<file path="config.mk">
export PLATFORM = ihp-sg13g2
export DESIGN_NAME = dmem_arbiter
export DESIGN_NICKNAME = d
export VERILOG_FILES = /design/src/rtl/dmem_pkg.sv /design/src/rtl/dmem_arbiter.sv
export SDC_FILE = /design/constraint.sdc
export NUM_CORES = 1
export LEC_CHECK = 0
export BUFFER_PORTS_ARGS = -buffer_cell sg13g2_buf_2
export CAP_MARGIN = 20
export CORE_MARGIN = 30
export CORE_UTILIZATION = 42
export CTS_CLUSTER_DIAMETER = 120
export DETAILED_ROUTE_END_ITERATION = 6
export MAX_ROUTING_LAYER = Metal4
export PLACE_DENSITY = 0.89
export SETUP_SLACK_MARGIN = 0.4
export SLEW_MARGIN = 20
export SYNTH_ARGS = -nofsm -noshare
export SYNTH_HDL_FRONTEND = slang
export SYNTH_SLANG_ARGS = --single-unit
</file>
<file path="constraint.sdc">
create_clock -name clk -period 0.8 [get_ports clk]
set_input_delay 0.04 -clock clk [delete_from_list [all_inputs] [get_ports clk]]
set_output_delay 0.04 -clock clk [all_outputs]
set_load 0.005 [all_outputs]
</file>
<file path="src/rtl/dmem_pkg.sv">
// Shared types and widths for the data-memory arbiter.
// Arbiter priority state and default bus widths.
package dmem_pkg;

  typedef enum logic {
    PRI_CORE,
    PRI_LOADER
  } arb_state_t;

  localparam int DMEM_ADDR_W = 8;
  localparam int DMEM_DATA_W = 8;

endpackage

</file>
<file path="src/rtl/dmem_arbiter.sv">
// Two-requester data-memory arbiter: core vs loader/debug port.
// Core owns priority until the loader has starved for MAX_WAIT cycles.
module dmem_arbiter
  import dmem_pkg::*;
#(
  parameter int ADDR_W   = DMEM_ADDR_W,
  parameter int DATA_W   = DMEM_DATA_W,
  parameter int MAX_WAIT = 4
) (
  input  logic              clk,
  input  logic              reset,

  input  logic              core_req,
  input  logic              core_we,
  input  logic [ADDR_W-1:0] core_addr,
  input  logic [DATA_W-1:0] core_wdata,
  output logic              core_gnt,
  output logic              core_rvalid,
  output logic [DATA_W-1:0] core_rdata,

  input  logic              ld_req,
  input  logic              ld_we,
  input  logic [ADDR_W-1:0] ld_addr,
  input  logic [DATA_W-1:0] ld_wdata,
  output logic              ld_gnt,
  output logic              ld_rvalid,
  output logic [DATA_W-1:0] ld_rdata,

  output logic              mem_wr_en,
  output logic [ADDR_W-1:0] mem_addr,
  output logic [DATA_W-1:0] mem_dat_in,
  input  logic [DATA_W-1:0] mem_dat_out
);

  localparam logic [3:0] WAIT_MAX = 4'(MAX_WAIT);

  arb_state_t  state, state_nxt;
  logic [3:0]  wait_cnt, wait_nxt;
  logic        core_rv_q, ld_rv_q;

  // Grants are killed during reset so a reset cycle never writes memory
  always_comb begin
    core_gnt = 1'b0;
    ld_gnt   = 1'b0;
    if (!reset) begin
      if (core_req && ld_req) begin
        if (state == PRI_LOADER) ld_gnt = 1'b1;
        else                     core_gnt = 1'b1;
      end else begin
        core_gnt = core_req;
        ld_gnt   = ld_req;
      end
    end
  end

  always_comb begin
    mem_wr_en  = 1'b0;
    mem_addr   = '0;
    mem_dat_in = '0;
    unique case (1'b1)
      core_gnt: begin
        mem_wr_en  = core_we;
        mem_addr   = core_addr;
        mem_dat_in = core_wdata;
      end
      ld_gnt: begin
        mem_wr_en  = ld_we;
        mem_addr   = ld_addr;
        mem_dat_in = ld_wdata;
      end
      default: ;
    endcase
  end

  always_comb begin
    wait_nxt  = wait_cnt;
    state_nxt = state;
    if (ld_gnt) begin
      wait_nxt = '0;
    end else if (ld_req && (wait_cnt < WAIT_MAX)) begin
      wait_nxt = wait_cnt + 4'd1;
    end
    unique case (state)
      PRI_CORE: begin
        if (wait_nxt == WAIT_MAX) state_nxt = PRI_LOADER;
      end
      PRI_LOADER: begin
        if (ld_gnt) state_nxt = PRI_CORE;
      end
      default: state_nxt = PRI_CORE;
    endcase
  end

  always_ff @(posedge clk) begin
    if (reset) begin
      state      <= PRI_CORE;
      wait_cnt   <= '0;
      core_rv_q  <= 1'b0;
      ld_rv_q    <= 1'b0;
      core_rdata <= '0;
      ld_rdata   <= '0;
    end else begin
      state     <= state_nxt;
      wait_cnt  <= wait_nxt;
      core_rv_q <= core_gnt && !core_we;
      ld_rv_q   <= ld_gnt && !ld_we;
      if (core_gnt && !core_we) core_rdata <= mem_dat_out;
      if (ld_gnt && !ld_we)     ld_rdata   <= mem_dat_out;
    end
  end

  // A read issued just before reset must not surface as rvalid in the reset cycle
  assign core_rvalid = core_rv_q && !reset;
  assign ld_rvalid   = ld_rv_q && !reset;

endmodule

</file>
==> results of run 1 <==
-- placed cells by master (no fill, tap or decap) --
cell / n
o21ai_1: 20
buf_8: 19
buf_4: 5
nand2b_1: 3
buf_16: 2
inv_1: 20
inv_4: 2
dfrbpq_1: 17
a21o_2: 1
nand3_1: 19
a22oi_1: 1
a21o_1: 1
nor2_1: 2
dfrbpq_2: 6
or2_2: 1
nor2_2: 1
tiehi: 23
nor3_2: 1
buf_2: 82
nand2b_2: 2
or3_1: 2
and2_1: 3
nor2b_1: 22
nand3b_1: 1
a21oi_2: 3
mux2_1: 16
buf_1: 8
-- timing repair --
action | 4_1_cts | 5_1_grt
setup endpoints to repair | 60 | 60
pin swaps | 4 | 3
setup buffers | 6 | 2
resized for setup | 20 | 27
-- layer usage --
layer	vias to the layer above	part of all wire [%]	global-route usage [%]
Metal1	757	-	-
Metal5	-	0	-
Metal2	658	61	14.0
Metal4	0	4.2	0.165
Metal3	51	35	6.56
-- worst register-to-register path, delay by kind of cell, from the launching register on --
family / cells / stage delay (ns)
and+or+nand+nor: 2 / 0.21
DFF: 1 / 0.20
muxes: 1 / 0.13
buffers and inverters: 3 / 0.28
-- worst min path at each step --
stage / to / startpoint
after floorplan: wait_cnt[2] / ld_req
after global placement: core_rdata[7] / mem_dat_out[7]
after detailed placement: core_rdata[4] / mem_dat_out[4]
after CTS: core_rdata[4] / mem_dat_out[4]
after global routing: ld_rdata[0] / mem_dat_out[0]
final: ld_rdata[5] / mem_dat_out[5]
-- cell type report --
| type | instances | share of cell area (%) |
|---|---|---|
| multi-input cells | 99 | 27.8 |
| tie cells | 23 | 4.23 |
| repair buffers | 111 | 34.0 |
| inverters | 21 | 3.17 |
| clock inverters | 1 | 0.138 |
| flip-flops and latches | 23 | 28.8 |
| clock buffers | 5 | 1.84 |
-- state kept, by name (all words and copies together) (netlist names) --
name,count
wait_cnt,4
core_rdata,8
ld_rdata,8
core_rv_q,1
state,1
ld_rv_q,1
-- power groups by stage --
stage	Combinational, uW	Clock (uW)	Sequential (uW)
2_1_floorplan	175	0	1640
3_3_place_gp	341	0	1640
3_5_place_dp	349	0	1640
4_1_cts	399	490	1620
5_1_grt	479	536	1630
6_report	444	491	1630
-- per-stage QoR --
| stage | power [uW] | std cells |
|---|---|---|
| 5_1_grt | 2640 | 283 |
| 3_5_place_dp | 1990 | 269 |
| 3_3_place_gp | 1980 | 269 |
| 2_1_floorplan | 1810 | 177 |
| 6_report | 2560 | 283 |
| 4_1_cts | 2510 | 281 |
-- cell families (layout without fill, tap and decap cells) --
family	after synthesis	in the layout	share of synthesized area, %
AO/OA/AOI/OAI	26	26	9.86
buffers and inverters	32	138	11.2
flip-flops	23	23	45.4
multiplexers	16	16	11.7
other	1	23	0.292
AND/OR/NAND/NOR	57	57	21.5
==> impl_metrics.tcl, run 1 <==
set metrics [dict create \
    core_region_area_sq_um 5770 \
    clock_latency_ns 0.19 \
    hpwl_mm 6.10 \
    grt_pass1_vias 1375 \
    ys_seq_elements 23 \
    nets 330 \
    fin_crit_ns 0.976 \
    cp.required_ns 0.76 \
    antenna_found_initial 0 \
    hp-class "input pin to register" \
    grt_use_total_pct 6.88 \
    port_buffers 82 \
    crit_family "simple AND/OR/NAND/NOR gates" \
    n_fill_cell 259 \
    fin_area_sq_um 3950 \
    reg2reg_to "ld_rdata[4]" \
    first_pass_iters 4 \
    grt_max_degree 9 \
    fin_setup_tns_ns -4.73 \
    reg2reg_depth 6 \
    die_area_sq_um 18700 \
    rsz0062_at_grt "yes" \
    tapCellCount 0 \
    drc 0 \
    max_freq_ghz 1.02 \
    power_frac_seq_pct 63.5 \
    cts_root_buf "buf_4" \
    slew_headroom_pct 95.3 \
    path_cells "and2_1 > or2_2 > buf_8 > o21ai_1 > buf_2" \
    synthTopCellsByArea "dfrbpq_1 (45%), mux2_1 (12%), nor2b_1 (8.0%)" \
    wl_metal2_mm 4.68 \
    final_util_pct 68.4 \
    synth_area_sq_um 2480 \
    setup_viol_count_final 41 \
    switching_share_pct 17.6 \
    ys_warn_count 1 \
    p_int_uw 2110 \
    worstSetupPathType "register to primary output" \
    place_area_sq_um 3430 \
    timing.final.hold_violations 0 \
    multi_input_area_sq_um 1100 \
    h-tree-depth 2 \
    rows 20 \
    avgSynthCellArea_sq_um 16.0 \
    routedWlPerCell_microns 27.2 \
    cts_hold_buf 0 \
    clock-sinks 23 \
    worst_setup_path_start_kind "register" \
    antenna_left 0 \
    cts_buffer_depth 2 \
    yosysSeqAreaShare_pct 45.4 \
    start_util_pct 43.1 \
    hold-worst-slack_ns 0.0420 \
    power_frac_comb_pct 17.3 \
    switchingPower_uw 451 \
    grt_pass1_wl_mm 10.2 \
    worstMarginPinSlew_ns 0.118 \
    drt-total-wl_mm 7.69 \
    crit_end "mem_dat_in[3]" \
    overflow 0 \
    area_delta_synth_final_pct 58.9 \
    pwr-share-clk_pct 19.1 \
    slowest_delay_ns 0.19 \
    via_per_inst 5.18 \
    peakVddDrop_mv 10.6 \
    synth-main-ff-cell "dfrbpq_1" \
    fanout_violations 0 \
    crit_start "state" \
    status "complete, but fails checks" \
    pre_cts_ws_ns -0.0433 \
    drt_first_iter_violations 66 \
    diodes 0 \
    die_w_microns 137 \
    regArea_sq_um 1140 \
    crit_cells 5 \
    cp-end-kind "primary output" \
    min_path_cells 2 \
    cp_slowest_cell "dfrbpq_2" \
    synthDistinctLibCells 23 \
    regToRegStartpoint "state" \
    cts_tree "built" \
    dieHeight_microns 137 \
    routed-wl-metal4_microns 326 \
    synth_common_cells "dfrbpq_1 (23), nor2b_1 (22), inv_1 (21)" \
    synthCells 155 \
    finClkSkew_ns 0.00823 \
    cp_max_fo 8 \
    post-synth-top-area-fraction_pct 45.4 \
    cap_violations 0 \
    routabilityCongestion 0.723 \
    r2r_slack_ns -0.13 \
    path_buf_inv 2 \
    post-route-worst-setup-slack_ns -0.176 \
    yosysMostFrequentCell "dfrbpq_1" \
    path_clk_slew_ns 0.05 \
    yosysTopAreaCell "dfrbpq_1" \
    worstPathArrival_ns 0.94 \
    metal3_length_mm 2.68 \
    cellLeakagePower_uw 0.153 \
    cts-buffers-inserted 5 \
    via_count 1466 \
    io_pins 83 \
    period_share_pct 122 \
    violations "negative setup slack" \
    drive_gt1_share_pct 44.2 \
    slew_viol_final 0 \
    powerDensity_nw_per_um2 649 \
]
No activity file was read; power rests on OpenSTA's default activity.
==> inputs of run 2 (changes only) <==
Settings changed: ABC_AREA set to 1, CORE_UTILIZATION 42 to 40, PLACE_DENSITY 0.89 to 0.88.
==> impl_metrics.tcl, run 2 <==
set metrics [dict create \
    switchingPower_uw 453 \
    die_w_microns 135 \
    period_share_pct 127 \
    h-tree-depth 2 \
    fin_crit_ns 1.02 \
    diodes 0 \
    slew_headroom_pct 93.4 \
    powerDensity_nw_per_um2 670 \
    first_pass_iters 4 \
    synthCells 154 \
    tapCellCount 0 \
    grt_use_total_pct 7.85 \
    core_region_area_sq_um 5310 \
    switching_share_pct 18.0 \
    hp-class "input pin to register" \
    cts_tree "built" \
    cap_violations 0 \
    routedWlPerCell_microns 25.3 \
    final_cell_mix "buf_2 (81), o21ai_1 (34), inv_1 (28)" \
    drt_first_iter_violations 81 \
    status "complete, but fails checks" \
    power_frac_comb_pct 16.1 \
    synth_area_sq_um 2220 \
    cts_root_buf "buf_4" \
    yosysMostFrequentCell "o21ai_1" \
    violations "negative setup slack" \
    slowest_delay_ns 0.19 \
    synth_common_cells "o21ai_1 (34), inv_1 (28), dfrbpq_1 (23)" \
    antenna_found_initial 0 \
    reg.largest.list "core_rdata x8, ld_rdata x8, wait_cnt x4" \
    post-route-worst-setup-slack_ns -0.218 \
    die_area_sq_um 18100 \
    grt_pass1_wl_mm 10.6 \
    pwr-share-clk_pct 19.2 \
    drive_gt1_share_pct 45.1 \
    synthTopCellsByArea "dfrbpq_1 (51%), o21ai_1 (14%), inv_1 (6.9%)" \
    cp.required_ns 0.76 \
    hpwl_mm 6.10 \
    rows 19 \
    ys_seq_elements 23 \
    avgSynthCellArea_sq_um 14.4 \
    drt-total-wl_mm 7.51 \
    setup_viol_count_final 40 \
    p_int_uw 2060 \
    overflow 0 \
    synth-main-ff-cell "dfrbpq_1" \
    clock_latency_ns 0.19 \
    place_area_sq_um 3280 \
    via_per_inst 4.89 \
    cp-end-kind "primary output" \
    ys_warn_count 1 \
    power_frac_seq_pct 64.6 \
    path_clk_slew_ns 0.04 \
    start_util_pct 41.9 \
    cellLeakagePower_uw 0.133 \
    yosysSeqAreaShare_pct 50.7 \
    clock-sinks 23 \
    worstMarginPinSlew_ns 0.166 \
    cts_buffer_depth 2 \
    routabilityCongestion 0.607 \
    yosysTopAreaCell "dfrbpq_1" \
    hold-worst-slack_ns 0.00608 \
    rsz0062_at_grt "yes" \
    dieHeight_microns 135 \
    antenna_left 0 \
    port_buffers 82 \
    fin_area_sq_um 3760 \
    cp_max_fo 5 \
    cp_slowest_cell "dfrbpq_1" \
    fin_setup_tns_ns -6.53 \
    via_count 1451 \
    finClkSkew_ns 0.00391 \
    nets 344 \
    worst_setup_path_start_kind "register" \
    drc 0 \
    layout_commonest_cell "buf_2" \
    io_pins 83 \
    max_freq_ghz 0.983 \
    peakVddDrop_mv 3.18 \
    slew_viol_final 0 \
    final_util_pct 70.7 \
    timing.final.hold_violations 0 \
    post-synth-top-area-fraction_pct 50.7 \
    grt_pass1_vias 1407 \
    synthDistinctLibCells 24 \
    grt_max_degree 9 \
    worstPathArrival_ns 0.98 \
    worstSetupPathType "register to primary output" \
    area_delta_synth_final_pct 69.0 \
    path_cells "inv_2 > o21ai_1 > nor2b_2 > buf_8 > buf_2 > nand2_2 > o21ai_1 > buf_2" \
    cts-buffers-inserted 5 \
    fanout_violations 0 \
]
[run 2: stage by stage]
step | setup slack (ns) | instances | power, uW
after global placement | -0.0163 | 274 | 1960
after CTS | -0.217 | 292 | 2490
after global routing | -0.292 | 297 | 2600
final | -0.218 | 297 | 2520
after detailed placement | -0.0651 | 274 | 1970
after floorplan | -0.0418 | 176 | 1780
[run 2: worst paths after layout]
kind,endpoint,from,cells after the start,slack (ns)
min,ld_rv_q,ld_we,2,0.006
max,mem_dat_in[2],state,8,-0.22
min reg2reg,ld_rdata[7],ld_rdata[7],2,0.31
max reg2reg,core_rdata[4],state,9,-0.21
[run 2: layer usage]
layer	up-vias	wire, microns	global-route usage, %
Metal1	770	-	-
Metal2	643	5100	18.0
Metal3	38	2200	6.09
Metal4	0	215	0
Metal5	-	0	-
[run 2: logic make-up (layout without fill, tap and decap cells)]
family / Yosys count / in the layout / share of synthesized area, %
buffers and inverters: 39 / 160 / 13.1
AO/OA/AOI/OAI: 45 / 45 / 18.4
flip-flops: 23 / 23 / 50.7
AND/OR/NAND/NOR: 46 / 46 / 17.5
other: 1 / 23 / 0.327
[run 2: power groups by stage]
stage,clock (uW),sequential (uW),combinational [uW]
floorplan,0,1640,142
global placement,0,1640,320
detailed placement,0,1640,329
CTS,496,1620,372
global route,534,1630,444
finish,484,1630,405
[run 2: area by class of cell]
cell class	count	area (sq um)
Clock buffer	5	72.6
Multi-Input combinational cell	91	876
Timing Repair Buffer	122	1300
Clock inverter	1	5.44
Inverter	32	201
Tie cell	23	167
Fill cell	241	1550
Sequential cell	23	1130
[run 2: timing repair]
action	in CTS	in global routing
endpoints found under the setup margin	60	60
hold endpoints to repair	1	1
pin swaps	3	2
gates resized for setup	18	24
setup buffers	12	5
[run 2: worst max-delay path, delay by kind of cell (launching register included)]
family / cells / cell delay [ns]
AO/OA/AOI/OAI: 2 / 0.13
buffers and inverters: 4 / 0.32
flip-flops: 1 / 0.19
AND/OR/NAND/NOR: 2 / 0.14
==> inputs of run 3 (changes only) <==
--- a/config.mk
+++ b/config.mk
@@ -16,5 +16,4 @@
 export PLACE_DENSITY = 0.88
 export SETUP_SLACK_MARGIN = 0.4
-export SLEW_MARGIN = 20
 export SYNTH_ARGS = -nofsm -noshare
 export SYNTH_HDL_FRONTEND = slang
==> constraint.sdc (replaced) <==
create_clock -name clk -period 0.8 [get_ports clk]
set_input_delay 0.04 -clock clk [delete_from_list [all_inputs] [get_ports clk]]
set_output_delay 0.04 -clock clk [all_outputs]
set_load 0.02 [all_outputs]
==> impl_metrics.tcl, run 3 (synthesis gave the netlist of run 2 again) <==
set metrics [dict create \
    status "complete, but fails checks" \
    violations "negative setup slack" \
    crit_top_cell "buf_1" \
    worstSetupPathType "register to primary output" \
    clock-sinks 23 \
    hp-class "input pin to register" \
    crit_family "buffers and inverters" \
    metal3_length_mm 2.44 \
    start_util_pct 41.9 \
    cp.required_ns 0.76 \
    cellLeakagePower_uw 0.120 \
    layout_commonest_cell "buf_2" \
    holdCritStartpoint "mem_dat_out[0]" \
    timing.final.hold_violations 0 \
    worstMarginPinSlew_ns 0.172 \
    antenna_found_initial 0 \
    path_cells "inv_2 > o21ai_1 > nor2b_2 > buf_1 > buf_1 > buf_1 > nand2_2 > o21ai_1 > buf_2" \
    routabilityCongestion 0.596 \
    final_util_pct 78.0 \
    cp_max_fo 3 \
    fin_setup_tns_ns -7.73 \
    cap_violations 0 \
    overflow 0 \
    rsz0062_at_grt "yes" \
    hpwl_mm 6.19 \
    h-tree-depth 2 \
    fin_crit_ns 1.12 \
    pre_cts_ws_ns -0.0844 \
    cts_tree "built" \
    finClkSkew_ns 0.00205 \
    dieHeight_microns 135 \
    drc 0 \
    fanout_violations 0 \
    first_pass_iters 6 \
    clock_latency_ns 0.19 \
    grt_pass1_vias 1535 \
    routed-wl-metal4_microns 469 \
    p_total_uw 2680 \
    core_region_area_sq_um 5310 \
    grt_max_degree 9 \
    cts_buffer_depth 2 \
    max_freq_ghz 0.894 \
    nets 351 \
    via_per_inst 5.21 \
    routedWlPerCell_microns 28.7 \
    path_buf_inv 5 \
    crit_start "state" \
    peakVddDrop_mv 4.36 \
    hold-worst-slack_ns 0.0434 \
    slew_viol_final 0 \
    cp_slowest_cell "dfrbpq_1" \
    slew_headroom_pct 93.2 \
    io_pins 83 \
    die_w_microns 135 \
    antenna_left 0 \
    slowest_delay_ns 0.18 \
    post-route-worst-setup-slack_ns -0.318 \
    diodes 0 \
    cts-buffers-inserted 5 \
    tapCellCount 0 \
    port_buffers 82 \
    cp-end-kind "primary output" \
    crit_cells 9 \
    drt_first_iter_violations 132 \
    grt_pass1_wl_mm 11.7 \
    period_share_pct 140 \
    drt-total-wl_mm 8.74 \
    wl_metal2_mm 5.82 \
    powerDensity_nw_per_um2 646 \
    min_path_cells 3 \
    rows 19 \
    worst_setup_path_start_kind "register" \
    reg.largest.list "core_rdata x8, ld_rdata x8, wait_cnt x4" \
    setup_viol_count_final 40 \
    cts_root_buf "buf_4" \
    reg2reg_depth 9 \
    grt_use_total_pct 8.50 \
    die_area_sq_um 18100 \
    path_clk_slew_ns 0.05 \
    drive_gt1_share_pct 50.3 \
    area_delta_synth_final_pct 86.4 \
    final_cell_mix "buf_2 (67), o21ai_1 (34), buf_1 (30)" \
    via_count 1583 \
    worstPathArrival_ns 1.08 \
    regToRegStartpoint "state" \
]
[run 3: changes by cell type in the layout (fill, tap and decap cells not counted), moves of 2 or more]
cell and delta:
a21oi_1 +2, a21oi_2 -2, buf_1 +6, buf_16 +3
buf_2 -14, buf_8 +13, dfrbpq_1 -13, dfrbpq_2 +13
nand2_1 -5, nand2_2 +5
[run 3: worst paths after layout]
path / end / slack (ns)
max: mem_dat_in[7] / -0.32
max reg2reg: core_rdata[6] / -0.25
min reg2reg: ld_rdata[0] / 0.33
min: core_rdata[0] / 0.04
[run 3: power by group]
group	switching (uW)	internal, uW	total [uW]
sequential	25.0	1620	1640
combinational	258	285	544
clock	254	234	488
total	537	2140	2680
[run 3: final cells by class]
type | count | area [sq um]
Clock buffer | 5 | 72.6
Clock inverter | 1 | 5.44
Fill cell | 218 | 1170
Inverter | 32 | 201
Multi-Input combinational cell | 91 | 894
Sequential cell | 23 | 1160
Tie cell | 23 | 167
Timing Repair Buffer | 129 | 1650
[run 3: what timing repair did]
item | CTS | global route
endpoints found under the hold margin | 1 | 0
cloned | 0 | 0
setup endpoints to repair | 60 | 60
pin swaps | 7 | 2
resized for setup | 56 | 23
setup buffers | 16 | 5
[run 3: worst min-delay path: cells and delay by family]
kind	cells	cell delay [ns]
AOI/OAI and AO/OA	1	0.06
buffers and inverters	2	0.11
[run 3: routing by layer]
layer	global-route usage, %	share of wire [%]	vias up
Metal1	-	-	785
Metal3	6.29	28	62
Metal4	0.458	5.4	0
Metal5	-	0	-
Metal2	19.4	67	736
[run 3: per-stage QoR]
step | std cells | area, sq um
3_5_place_dp | 277 | 3320
2_1_floorplan | 176 | 2460
4_1_cts | 299 | 3910
3_3_place_gp | 277 | 3320
5_1_grt | 304 | 4140
6_report | 304 | 4140
